`src/rtl/cpu_types_pkg.sv`:
```
// Shared types for the pipelined core front end.
package cpu_types_pkg;

  typedef logic [31:0] word_t;

  // Fetch FSM states.
  typedef enum logic [1:0] {
    IDLE   = 2'd0,
    FETCH  = 2'd1,
    DROP   = 2'd2,
    HALTED = 2'd3
  } fetch_state_t;

  // IF/ID pipeline latch contents.
  typedef struct packed {
    logic  valid;
    word_t instr;
    word_t pc;
    word_t npc;
  } ifid_t;

  localparam int unsigned DEFAULT_PC_STEP = 4;

endpackage

```
`src/rtl/fetch_stage_if.sv`:
```
// Fetch-stage bus: PC feedback, instruction memory port, control inputs and IF/ID outputs.
interface fetch_stage_if;
  import cpu_types_pkg::*;

  word_t pc_cur;
  word_t pc_next;
  logic  pc_EN;
  logic  imemREN;
  word_t imemaddr;
  logic  ihit;
  word_t imemload;
  logic  stall;
  logic  redirect;
  word_t redirect_pc;
  logic  halt;
  logic  ifid_valid;
  word_t ifid_instr;
  word_t ifid_pc;
  word_t ifid_npc;

  // Fetch stage side.
  modport master (
    input  pc_cur, ihit, imemload, stall, redirect, redirect_pc, halt,
    output pc_next, pc_EN, imemREN, imemaddr, ifid_valid, ifid_instr, ifid_pc, ifid_npc
  );

  // Surrounding core / memory side.
  modport slave (
    output pc_cur, ihit, imemload, stall, redirect, redirect_pc, halt,
    input  pc_next, pc_EN, imemREN, imemaddr, ifid_valid, ifid_instr, ifid_pc, ifid_npc
  );

endinterface

```
`src/rtl/ifid_latch.sv`:
```
// IF/ID pipeline register. Flush wins over load and only kills the valid bit.
module ifid_latch
  import cpu_types_pkg::*;
(
  input  logic  clk_i,
  input  logic  rst_i,
  input  logic  load_i,
  input  logic  flush_i,
  input  ifid_t data_i,
  output ifid_t data_o
);

  ifid_t ifid_q;

  // Register update: async clear, flush before load, otherwise hold.
  always_ff @(posedge clk_i or posedge rst_i) begin
    if (rst_i) begin
      ifid_q <= '0;
    end else if (flush_i) begin
      ifid_q.valid <= 1'b0;
    end else if (load_i) begin
      ifid_q <= data_i;
    end
  end

  assign data_o = ifid_q;

endmodule

```
`src/rtl/fetch_stage.sv`:
```
// Instruction fetch stage: fetch FSM, next-PC mux and IF/ID latch control.
module fetch_stage
  import cpu_types_pkg::*;
#(
  parameter int unsigned PC_STEP = DEFAULT_PC_STEP
) (
  input logic          CLK,
  input logic          RST,
  fetch_stage_if.master bus
);

  fetch_state_t state_q, state_d;
  word_t        drop_addr_q, drop_addr_d;
  word_t        pc_plus;
  logic         ifid_load, ifid_flush;
  ifid_t        ifid_d, ifid_q;

  // Wraps modulo 2^32 by construction.
  assign pc_plus = bus.pc_cur + word_t'(PC_STEP);

  assign ifid_d = '{valid: 1'b1, instr: bus.imemload, pc: bus.pc_cur, npc: pc_plus};

  // Next state, memory request, next-PC mux and IF/ID control.
  always_comb begin
    state_d      = state_q;
    drop_addr_d  = drop_addr_q;
    bus.pc_EN    = 1'b0;
    bus.pc_next  = pc_plus;
    bus.imemREN  = 1'b0;
    bus.imemaddr = bus.pc_cur;
    ifid_load    = 1'b0;
    ifid_flush   = 1'b0;

    unique case (state_q)
      IDLE: begin
        state_d = FETCH;
      end
      FETCH: begin
        bus.imemREN = 1'b1;
        if (bus.redirect) begin
          bus.pc_EN   = 1'b1;
          bus.pc_next = bus.redirect_pc;
          ifid_flush  = 1'b1;
          // Request still in flight: remember it so we can drain the stale response.
          if (!bus.ihit) begin
            drop_addr_d = bus.pc_cur;
            state_d     = DROP;
          end
        end else if (bus.halt) begin
          state_d    = HALTED;
          ifid_flush = !bus.stall;
        end else if (bus.stall) begin
          // Hold everything; the same address is refetched after the stall.
        end else if (bus.ihit) begin
          ifid_load = 1'b1;
          bus.pc_EN = 1'b1;
        end else begin
          ifid_flush = 1'b1;
        end
      end
      DROP: begin
        // Keep the original request stable until memory answers.
        bus.imemREN  = 1'b1;
        bus.imemaddr = drop_addr_q;
        if (bus.ihit) begin
          state_d = FETCH;
        end
        if (bus.redirect) begin
          bus.pc_EN   = 1'b1;
          bus.pc_next = bus.redirect_pc;
        end
        ifid_flush = !bus.stall;
      end
      HALTED: begin
        ifid_flush = !bus.stall;
      end
      default: begin
        state_d = IDLE;
      end
    endcase
  end

  // State and drop address registers.
  always_ff @(posedge CLK or posedge RST) begin
    if (RST) begin
      state_q     <= IDLE;
      drop_addr_q <= '0;
    end else begin
      state_q     <= state_d;
      drop_addr_q <= drop_addr_d;
    end
  end

  ifid_latch u_ifid_latch (
    .clk_i   (CLK),
    .rst_i   (RST),
    .load_i  (ifid_load),
    .flush_i (ifid_flush),
    .data_i  (ifid_d),
    .data_o  (ifid_q)
  );

  assign bus.ifid_valid = ifid_q.valid;
  assign bus.ifid_instr = ifid_q.instr;
  assign bus.ifid_pc    = ifid_q.pc;
  assign bus.ifid_npc   = ifid_q.npc;

endmodule

```
`src/flat_wrapper.sv`:
```
// flat-port wrapper written by rule: the top's interface ports become plain ports
module fetch_stage_flat import cpu_types_pkg::*;
#(
  parameter int unsigned PC_STEP = DEFAULT_PC_STEP
)
  (CLK, RST, bus_pc_cur, bus_ihit, bus_imemload, bus_stall, bus_redirect, bus_redirect_pc, bus_halt, bus_pc_next, bus_pc_EN, bus_imemREN, bus_imemaddr, bus_ifid_valid, bus_ifid_instr, bus_ifid_pc, bus_ifid_npc);
  fetch_stage_if bus_i ();
  input logic CLK;
  input logic RST;
  input wire logic [$bits(bus_i.pc_cur)-1:0] bus_pc_cur;
  input wire logic [$bits(bus_i.ihit)-1:0] bus_ihit;
  input wire logic [$bits(bus_i.imemload)-1:0] bus_imemload;
  input wire logic [$bits(bus_i.stall)-1:0] bus_stall;
  input wire logic [$bits(bus_i.redirect)-1:0] bus_redirect;
  input wire logic [$bits(bus_i.redirect_pc)-1:0] bus_redirect_pc;
  input wire logic [$bits(bus_i.halt)-1:0] bus_halt;
  output wire logic [$bits(bus_i.pc_next)-1:0] bus_pc_next;
  output wire logic [$bits(bus_i.pc_EN)-1:0] bus_pc_EN;
  output wire logic [$bits(bus_i.imemREN)-1:0] bus_imemREN;
  output wire logic [$bits(bus_i.imemaddr)-1:0] bus_imemaddr;
  output wire logic [$bits(bus_i.ifid_valid)-1:0] bus_ifid_valid;
  output wire logic [$bits(bus_i.ifid_instr)-1:0] bus_ifid_instr;
  output wire logic [$bits(bus_i.ifid_pc)-1:0] bus_ifid_pc;
  output wire logic [$bits(bus_i.ifid_npc)-1:0] bus_ifid_npc;
  assign bus_i.pc_cur = bus_pc_cur;
  assign bus_i.ihit = bus_ihit;
  assign bus_i.imemload = bus_imemload;
  assign bus_i.stall = bus_stall;
  assign bus_i.redirect = bus_redirect;
  assign bus_i.redirect_pc = bus_redirect_pc;
  assign bus_i.halt = bus_halt;
  assign bus_pc_next = bus_i.pc_next;
  assign bus_pc_EN = bus_i.pc_EN;
  assign bus_imemREN = bus_i.imemREN;
  assign bus_imemaddr = bus_i.imemaddr;
  assign bus_ifid_valid = bus_i.ifid_valid;
  assign bus_ifid_instr = bus_i.ifid_instr;
  assign bus_ifid_pc = bus_i.ifid_pc;
  assign bus_ifid_npc = bus_i.ifid_npc;
  fetch_stage #(.PC_STEP(PC_STEP)) u_core (.CLK(CLK), .RST(RST), .bus(bus_i));
endmodule
```
`config.mk`:
```
export PLATFORM = ihp-sg13g2
export DESIGN_NAME = fetch_stage_flat
export DESIGN_NICKNAME = d
export VERILOG_FILES = /design/src/rtl/cpu_types_pkg.sv /design/src/rtl/fetch_stage_if.sv /design/src/rtl/ifid_latch.sv /design/src/rtl/fetch_stage.sv /design/src/flat_wrapper.sv
export SDC_FILE = /design/constraint.sdc
export NUM_CORES = 1
export LEC_CHECK = 0
export BUFFER_PORTS_ARGS = -buffer_cell sg13g2_buf_4
export CAP_MARGIN = 10
export CELL_PAD_IN_SITES_DETAIL_PLACEMENT = 1
export CELL_PAD_IN_SITES_GLOBAL_PLACEMENT = 1
export CORE_MARGIN = 20
export CORE_UTILIZATION = 40
export DETAILED_ROUTE_END_ITERATION = 12
export GPL_ROUTABILITY_DRIVEN = 0
export PLACE_DENSITY_LB_ADDON = 0.1
export SLEW_MARGIN = 20
export SYNTH_ARGS = -nofsm -noshare
export SYNTH_HDL_FRONTEND = slang
export SYNTH_SLANG_ARGS = --single-unit
export TNS_END_PERCENT = 1
```
`constraint.sdc`:
```
create_clock -name CLK -period 3.3 [get_ports CLK]
set_clock_uncertainty 0.15 [all_clocks]
set_input_delay 0.495 -clock CLK [delete_from_list [all_inputs] [get_ports CLK]]
set_output_delay 0.495 -clock CLK [all_outputs]
set_load 0.02 [all_outputs]
```
==> qor.yml, run 1 <==
drt-initial-drc-count: 216
cp.arrival_ps: 2200
ys_ff_latch: 129
fin_crit_sh_pct: 86.1
dieWidth_um: 211
synthDistinctLibCells: 30
grt_max_degree: 17
n_antenna_cell: 0
yosysMostFrequentCell: "dfrbpq_1"
cts_tree: "built"
drc_errors: 0
drive_gt1_share_pct: 36.4
track_usage_pct: 9.42
fillCellCount: 1692
vias: 5173
grt_pass1_vias: 5806
synth_top_cell_area_share_pct: 54.3
clockRootBuffer: "buf_8"
max_freq_ghz: 0.352
core_um2: 28300
cts.repair.resized: 0
cts_buffers: 49
hpwl_um: 25600
syn_area_um2: 11600
clkTransAtPathRegs_ps: 20
ir_drop_mv: 7.42
power_density_nw_per_um2: 290
ys_seq_area_share_pct: 54.3
dieArea_um2: 44300
worst_pin_slew_ps: 797
syn_to_final_growth_pct: 42.9
power_switching_share_pct: 17.5
post_drt_wl_per_cell_um: 36.0
power.switching_mw: 0.843
htreeDepth: 5
clk_latency_ps: 370
r2r_slack_ps: 1440
hold_ws_ps: 138
tapCellCount: 0
finalSetupTns_ps: 0
cap_violations: 0
hold_violations: 0
layout.nets: 979
synthTopCellsByCount: "dfrbpq_1 (129), mux2_1 (121), nand2_1 (50), o21ai_1 (41), nor2_1 (35)"
io_buffers: 264
ys_warn_count: 1
clkPwrFrac_pct: 42.0
synth_top_cell_by_area: "dfrbpq_1"
pwr-share-comb_pct: 9.3
synth.avg_cell_area_um2: 20.9
min_period_ps: 2840
cp-start-kind: "input port"
antenna_found_initial: 0
violations: "max-fanout violations"
clockBufferDepth: 3
overflow: 0
postCtsSetupBuffers: 0
hp-class: "register to register"
firstDrtPassIters: 4
synth_cells: 557
cp_max_fo: 8
max-slew-margin-rel_pct: 68.2
ys.flop_type: "dfrbpq_1"
setup_viol: 0
drt-total-wl_um: 31500
cts_sinks: 129
status: "finished with violations"
endpoint_kind: "output pin"
path_class: "input port to output pin"
rsz0062_at_grt: "false"
p_int_mw: 3.98
place_inst: 826
synthesis.nets: 659
leakagePower_nw: 809
netlist_top_cells_area: "dfrbpq_1 (54%), mux2_1 (19%), o21ai_1 (3.2%)"
ant_nets: 0
initial_core_util_pct: 41.2
power_frac_seq_pct: 48.7
final-max-slew-violation-count: 0
avgViaCountPerCell: 5.91
drv_fanout: 1
required_ps: 2650
die_y_um: 211
instances_no_fill: 876
grt_pass1_wl_um: 46400
hold_buffers: 0
ios: 265
rows: 44
## final timing paths
check	from	endpoint	depth (start not counted)
worst max-delay path	bus_pc_cur[11]	bus_pc_next[22]	8
worst min-delay path	u_core.u_ifid_latch.data_o[20]$_DFFE_PP0P_	u_core.u_ifid_latch.data_o[20]$_DFFE_PP0P_	2
worst max register to register	u_core.state_q[0]$_DFFE_PP0P_	u_core.u_ifid_latch.data_o[65]$_DFFE_PP0P_	6
worst min register to register	u_core.u_ifid_latch.data_o[20]$_DFFE_PP0P_	u_core.u_ifid_latch.data_o[20]$_DFFE_PP0P_	2
max in group asynchronous	RST	u_core.u_ifid_latch.data_o[17]$_DFFE_PP0P_	6
min in group asynchronous	RST	u_core.u_ifid_latch.data_o[28]$_DFFE_PP0P_	3
## sequential cells by signal, summed over array words and instances, names as in the netlist
signal and flops:
u_core.drop_addr_q 32, u_core.state_q 2, u_core.u_ifid_latch.data_o 95
## cell usage in the layout, fill, tap and decap left out, types with 2 or more instances in the layout
master    instances
xor2_1           20
buf_4           264
and2_1            9
a21oi_1          31
nand4_1          14
and4_1            3
nand3_1          14
o21ai_1          41
inv_1             8
nor2b_1           2
or2_1             2
dfrbpq_1        129
xnor2_1           8
nand2_1          50
a21o_1            2
buf_8            33
mux2_1          121
buf_2             2
buf_1            62
nor2_1           35
buf_16           16
nor3_1            2
## power by group through the flow
| stage | clock [mW] | sequential, mW | combinational, mW |
|---|---|---|---|
| 2_1_floorplan | 0 | 2.40 | 0.170 |
| 3_3_place_gp | 0 | 2.36 | 0.444 |
| 3_5_place_dp | 0 | 2.36 | 0.452 |
| 4_1_cts | 2.04 | 2.35 | 0.455 |
| 5_1_grt | 2.12 | 2.36 | 0.481 |
| 6_report | 2.02 | 2.35 | 0.448 |
## per-layer routing
layer | wire (um) | up-vias | track usage (%)
Metal1 | - | 2650 | -
Metal2 | 17100 | 2475 | 23.5
Metal3 | 14200 | 46 | 15.1
Metal4 | 192 | 2 | 0
Metal5 | 4 | - | 0
## through the flow
step	total power, mW	worst slack, ps	area (um2)	util (%)
6_report	4.82	460	16600	58.8
5_1_grt	4.96	267	16600	58.8
4_1_cts	4.85	430	16600	58.8
3_5_place_dp	2.82	435	15100	53.5
3_3_place_gp	2.80	470	15100	53.5
2_1_floorplan	2.57	241	11600	-
## cell families after synthesis
kind of cell,share of synthesized area (%)
xor gates and xnor gates,3.49
muxes,19.0
AOI/OAI and AO/OA,5.93
buffers and inverters,7.44
DFF,54.3
and+or+nand+nor,9.79
## cell type report
type	count	area (um2)	area share [%]
clock inverters	1	5.44	0.0327
clock buffers	49	1500	9.05
inverters	8	49.0	0.295
repair buffers	328	4300	25.9
flip-flops and latches	129	6320	38.0
multi-input cells	361	4450	26.8
## worst max-delay path, cell delays in order
cell	delay, ps
buf_4	90
nand4_1	180
nor4_1	680
buf_1	240
nand3_1	130
xor2_1	150
a21oi_1	100
buf_4	120
Note: power is estimated with default switching activity, not from simulation.
==> inputs of run 2 (changes only) <==
SETUP_SLACK_MARGIN = 0.5   (was default)
==> run 2 against run 1 <==
The run still ends with max-fanout violations unresolved. Sequential share of layout area about the same. Routed wire length grew 0.19%. Clock power about the same. Combinational power about the same. Cell area barely moved. First-iteration DRC count fell by 19%. Clock-buffer cell count stayed put. Worst hold slack got worse by 6.4 ps. Via count barely moved. Cell count decreased by 0.11%. Critical path depth did not move. Die area is the same. Largest power group unchanged.
==> qor.yml, run 2 (synthesis results as in run 1) <==
status: "finished with violations"  # unchanged
syn_to_final_growth_pct: 43.0  # was 42.9%
critical_path.top_delay_family: "simple AND/OR/NAND/NOR gates"  # unchanged
worst_pin_slew_ps: 465  # was 797 ps
post_drt_wl_per_cell_um: 36.1  # was 36.0 um
hp-class: "register to register"  # unchanged
largest_reg_flops: 95  # unchanged
required_ps: 2650  # about the same
mostFrequentLayoutCells: "buf_4 (265), dfrbpq_1 (129), mux2_1 (121)"  # was buf_4 (264), dfrbpq_1 (129), mux2_1 (121)
cp-start-kind: "input port"  # unchanged
max_stage_delay_ps: 440  # was 680 ps
core_um2: 28300  # unchanged
cp_cell_sequence: "buf_4, nand4_1, nor4_2, buf_1, nand3_1, xor2_1, a21oi_1, buf_4"  # was buf_4, nand4_1, nor4_1, buf_1, nand3_1, xor2_1, a21oi_1, buf_4
leakagePower_nw: 814  # was 809 nW
hold_violations: 0  # unchanged
io_buffers: 264  # unchanged
antenna_found_initial: 0  # unchanged
cts_buffers: 49  # unchanged
ios: 265  # unchanged
endpoint_kind: "output pin"  # unchanged
avgViaCountPerCell: 5.91  # about the same
ant_nets: 0  # unchanged
power_density_nw_per_um2: 289  # was 290 nW/um2
drt-total-wl_um: 31600  # was 31500 um
min_from: "u_core.drop_addr_q[20]$_DFFE_PP0P_"  # was u_core.u_ifid_latch.data_o[20]$_DFFE_PP0P_
layout.nets: 978  # was 979
cap_violations: 0  # unchanged
vias: 5170  # was 5173
min_period_ps: 2570  # was 2840 ps
routed-wl-metal4_um: 228  # was 192 um
hpwl_um: 25700  # was 25600 um
clkTransAtPathRegs_ps: 20  # about the same
fin_crit_sh_pct: 78.0  # was 86.1%
firstDrtPassIters: 4  # unchanged
violations: "max-fanout violations"  # unchanged
htreeDepth: 5  # unchanged
n_antenna_cell: 0  # unchanged
cp-startpoint: "bus_pc_cur[11]"  # unchanged
place_inst: 825  # was 826
setup_viol: 0  # unchanged
layout_commonest_cell: "buf_4"  # unchanged
cts_tree: "built"  # unchanged
postCtsSetupBuffers: 0  # unchanged
cp.arrival_ps: 1930  # was 2200 ps
hold_buffers: 0  # unchanged
initial_core_util_pct: 41.2  # unchanged
whs_path_depth: 2  # unchanged
die_y_um: 211  # unchanged
cts.repair.resized: 1  # was 0
ir_drop_mv: 3.19  # was 7.42 mV
grt_pass1_wl_um: 46400  # unchanged
track_usage_pct: 9.47  # was 9.42%
clockRootBuffer: "buf_8"  # unchanged
r2r_slack_ps: 1490  # was 1440 ps
rows: 44  # unchanged
clockBufferDepth: 3  # unchanged
dieWidth_um: 211  # unchanged
final-max-slew-violation-count: 0  # unchanged
drc_errors: 0  # unchanged
wl_metal2_um: 17000  # was 17100 um
drt-initial-drc-count: 174  # was 216
clk_latency_ps: 370  # about the same
worstSetupPathDepth: 8  # unchanged
cp_common_cell: "buf_4"  # unchanged
grt_pass1_vias: 5801  # was 5806
grt_max_degree: 17  # unchanged
max-slew-margin-rel_pct: 81.4  # was 68.2%
max_freq_ghz: 0.388  # was 0.352 GHz
crit_buf_inv: 3  # unchanged
path_class: "input port to output pin"  # unchanged
fillCellCount: 1667  # was 1692
overflow: 0  # unchanged
drive_gt1_share_pct: 36.6  # was 36.4%
cp_slowest_cell: "nor4_2"  # was nor4_1
cp_max_fo: 8  # unchanged
instances_no_fill: 875  # was 876
rr_startpoint: "u_core.state_q[0]$_DFFE_PP0P_"  # unchanged
dieArea_um2: 44300  # unchanged
rsz0062_at_grt: "false"  # unchanged
drv_fanout: 1  # unchanged
route.metal3.wl_um: 14300  # was 14200 um
rr_worst_depth: 5  # was 6
cts_sinks: 129  # unchanged
finalSetupTns_ps: 0  # unchanged
tapCellCount: 0  # unchanged
[run 2: cell types whose count changed in the layout (fill, tap and decap cells not counted), sizes merged]
cell  previous run  this run
buf            377       376
[run 2: final timing paths]
path | to
worst max register to register | u_core.u_ifid_latch.data_o[43]$_DFFE_PP0P_
worst min register to register | u_core.drop_addr_q[20]$_DFFE_PP0P_
max in group asynchronous | u_core.u_ifid_latch.data_o[47]$_DFFE_PP0P_
worst min-delay path | u_core.drop_addr_q[20]$_DFFE_PP0P_
min in group asynchronous | u_core.u_ifid_latch.data_o[69]$_DFFE_PP0P_
worst max-delay path | bus_pc_next[22]
[run 2: power breakdown]
group / total, mW / switching [mW] / internal, mW
logic: 0.449 / 0.207 / 0.241
registers: 2.35 / 0.0500 / 2.30
clock network: 2.01 / 0.574 / 1.43
total: 4.81 / 0.831 / 3.98
[run 2: cell type report]
cell class,instances,area [um2],area share [%]
Sequential cell,129,6320,38.0
Clock buffer,49,1500,9.04
Timing Repair Buffer,327,4300,25.8
Clock inverter,1,5.44,0.0327
Inverter,8,50.8,0.305
Multi-Input combinational cell,361,4460,26.8
[run 2: worst min-delay path, cell delays in order (launching register included)]
cell and delay, ps:
dfrbpq_1 170, nand2_1 40, o21ai_1 40
[run 2: routing by layer]
layer | vias up | track usage (%) | share of wire, %
Metal3 | 55 | 15.1 | 45
Metal2 | 2466 | 23.7 | 54
Metal5 | - | 0 | 0
Metal1 | 2649 | - | -
Metal4 | 0 | 0 | 0.72
[run 2: per-stage QoR]
step / power (mW) / setup slack, ps / hold slack, ps / utilization [%] / area (um2)
finish: 4.81 / 725 / 132 / 58.9 / 16600
global route: 4.95 / 543 / 137 / 58.9 / 16600
CTS: 4.84 / 707 / 136 / 58.9 / 16600
detailed placement: 2.82 / 448 / 128 / 53.5 / 15100
global placement: 2.80 / 460 / 123 / 53.5 / 15100
floorplan: 2.56 / 1170 / 113 / - / 11600
==> inputs of run 3 (changes only) <==
CORE_UTILIZATION = 36   (was 40)
clock period = 2.1 ns   (was 3.3 ns; I/O delays follow)
==> run 3 against run 2 <==
The flow still finishes with violations (max-fanout violations). Sequential power increased by 57%. Sequential cell count stayed put. Combinational power is 83% higher. Die area is 9.0% higher. Critical path depth is 1 higher. Routed wire length rose by 8.1%. Utilization increased by 0.43 points. Cell count grew 12%. Clock-buffer cell count unchanged. Largest power group unchanged.
==> qor.yml, run 3 (synthesis results as in run 1) <==
status: "finished with violations"  # unchanged
violations: "max-fanout violations"  # unchanged
min_from: "bus_pc_cur[30]"  # was u_core.drop_addr_q[20]$_DFFE_PP0P_
power_density_nw_per_um2: 415  # was 289 nW/um2
max_freq_ghz: 0.520
pre_cts_ws_ps: 72.8  # was 448 ps
setup_viol: 0  # unchanged
final-max-slew-violation-count: 0  # unchanged
n_antenna_cell: 0  # unchanged
drc_errors: 0  # unchanged
power_frac_seq_pct: 48.1  # was 48.9%
firstDrtPassIters: 4  # unchanged
fin_crit_sh_pct: 91.6
endpoint_kind: "output pin"  # unchanged
mostFrequentLayoutCells: "buf_4 (253), dfrbpq_1 (128), mux2_1 (121)"  # was buf_4 (265), dfrbpq_1 (129), mux2_1 (121)
antenna_found_initial: 0  # unchanged
final_core_util_pct: 59.3  # was 58.9%
leakagePower_nw: 902  # was 814 nW
vias: 5579  # was 5170
rr_startpoint: "u_core.state_q[0]$_DFFE_PP0P_"  # unchanged
drv_fanout: 1  # unchanged
drt-initial-drc-count: 185  # was 174
finalSetupTns_ps: 0  # unchanged
hold_violations: 0  # unchanged
grt_pass1_vias: 6193  # was 5801
rsz0062_at_grt: "true"  # was false
place_inst: 847  # was 825
grt_pass1_wl_um: 49000  # was 46400 um
pwr-share-comb_pct: 10.7  # was 9.3%
syn_to_final_growth_pct: 59.1  # was 43.0%
path_class: "input port to output pin"  # unchanged
timing.rr.end: "u_core.u_ifid_latch.data_o[83]$_DFFE_PP0P_"  # was u_core.u_ifid_latch.data_o[43]$_DFFE_PP0P_
clkPwrFrac_pct: 41.2  # was 41.8%
hp-class: "input port to register"  # was register to register
whs_path_depth: 2  # unchanged
grt_max_degree: 17  # unchanged
dieWidth_um: 220  # was 211 um
cts_buffers: 49  # unchanged
holdPathEnd: "u_core.drop_addr_q[30]$_DFFE_PP0P_"  # was u_core.drop_addr_q[20]$_DFFE_PP0P_
clk_latency_ps: 360  # was 370 ps
htreeDepth: 5  # unchanged
io_buffers: 264  # unchanged
overflow: 0  # unchanged
ios: 265  # unchanged
ant_nets: 0  # unchanged
avgViaCountPerCell: 5.68  # was 5.91
layout_commonest_cell: "buf_4"  # unchanged
die_y_um: 220  # was 211 um
clockRootBuffer: "buf_8"  # unchanged
ir_drop_mv: 5.38  # was 3.19 mV
core_um2: 31200  # was 28300 um2
instances_no_fill: 982  # was 875
drt-total-wl_um: 34100  # was 31600 um
clkTransAtPathRegs_ps: 20  # about the same
largest_reg_flops: 95  # unchanged
hpwl_um: 26400  # was 25700 um
min_period_ps: 1920
drive_gt1_share_pct: 36.4  # was 36.6%
layout.nets: 1085  # was 978
max-slew-margin-rel_pct: 89.3  # was 81.4%
p_int_mw: 6.35  # was 3.98 mW
power_switching_share_pct: 17.4  # was 17.3%
r2r_slack_ps: 500  # was 1490 ps
cp_max_fo: 6  # was 8
cp-start-kind: "input port"  # unchanged
worst_pin_slew_ps: 269  # was 465 ps
cp.arrival_ps: 1460  # was 1930 ps
cts_tree: "built"  # unchanged
cts_sinks: 129  # unchanged
initial_core_util_pct: 37.3  # was 41.2%
required_ps: 1630  # was 2650 ps
track_usage_pct: 9.14  # was 9.47%
dieArea_um2: 48300  # was 44300 um2
clockBufferDepth: 3  # unchanged
power.switching_mw: 1.33  # was 0.831 mW
rr_worst_depth: 5  # unchanged
cap_violations: 0  # unchanged
rows: 46  # was 44
postLayoutSetupSlackWorst_ps: 176  # was 725 ps
post_drt_wl_per_cell_um: 34.8  # was 36.1 um
tapCellCount: 0  # unchanged
-- run 3: power groups by stage --
stage | Combinational [mW] | Clock [mW] | Sequential, mW
6_report | 0.821 | 3.17 | 3.69
5_1_grt | 0.876 | 3.33 | 3.71
4_1_cts | 0.790 | 3.20 | 3.69
3_5_place_dp | 0.719 | 0 | 3.71
3_3_place_gp | 0.705 | 0 | 3.71
2_1_floorplan | 0.268 | 0 | 3.75
-- run 3: metal layers --
layer	track usage (%)	wire, um
Metal2	23.0	18900
Metal3	14.5	15100
Metal4	0	176
Metal5	0	0
-- run 3: area by class of cell --
| cell class | count | area (um2) |
|---|---|---|
| Clock buffer | 49 | 1500 |
| Inverter | 8 | 54.4 |
| Sequential cell | 129 | 6320 |
| Timing Repair Buffer | 434 | 6140 |
| Multi-Input combinational cell | 361 | 4490 |
| Clock inverter | 1 | 5.44 |
| Fill cell | 1866 | 12700 |
-- run 3: timing repair --
item                                    in CTS  in global routing
gates resized for setup                     22                 38
hold buffers                                53                 13
pin swaps                                    9                 14
endpoints found under the setup margin      96                118
setup buffers                                7                 12
hold endpoints to repair                    58                 17
cloned                                       0                  0
-- run 3: critical path: stages --
cell and delay (ps):
buf_8 60, nand4_1 210, nor4_2 200, buf_8 130, buf_8 70, nand4_1 120, xor2_1 140, a21oi_1 90
buf_4 120
-- run 3: metrics by stage --
step / hold slack, ps / power [mW] / instance area (um2)
5_1_grt: 5.40 / 7.91 / 18500
3_5_place_dp: 128 / 4.43 / 15300
6_report: 28.3 / 7.68 / 18500
3_3_place_gp: 123 / 4.41 / 15300
4_1_cts: 0.108 / 7.68 / 17900
2_1_floorplan: 113 / 4.02 / 11600
-- run 3: worst max path at each step --
stage / startpoint / end / slack (ps) / cells after the start
2_1_floorplan: bus_pc_cur[5] / bus_pc_next[20] / 330 / 7
3_3_place_gp: bus_pc_cur[14] / bus_pc_next[24] / 70 / 9
3_5_place_dp: bus_pc_cur[14] / bus_pc_next[24] / 70 / 9
4_1_cts: bus_pc_cur[10] / bus_pc_next[29] / 120 / 9
5_1_grt: bus_pc_cur[17] / bus_pc_next[29] / 80 / 9
6_report: bus_pc_cur[17] / bus_pc_next[28] / 180 / 9
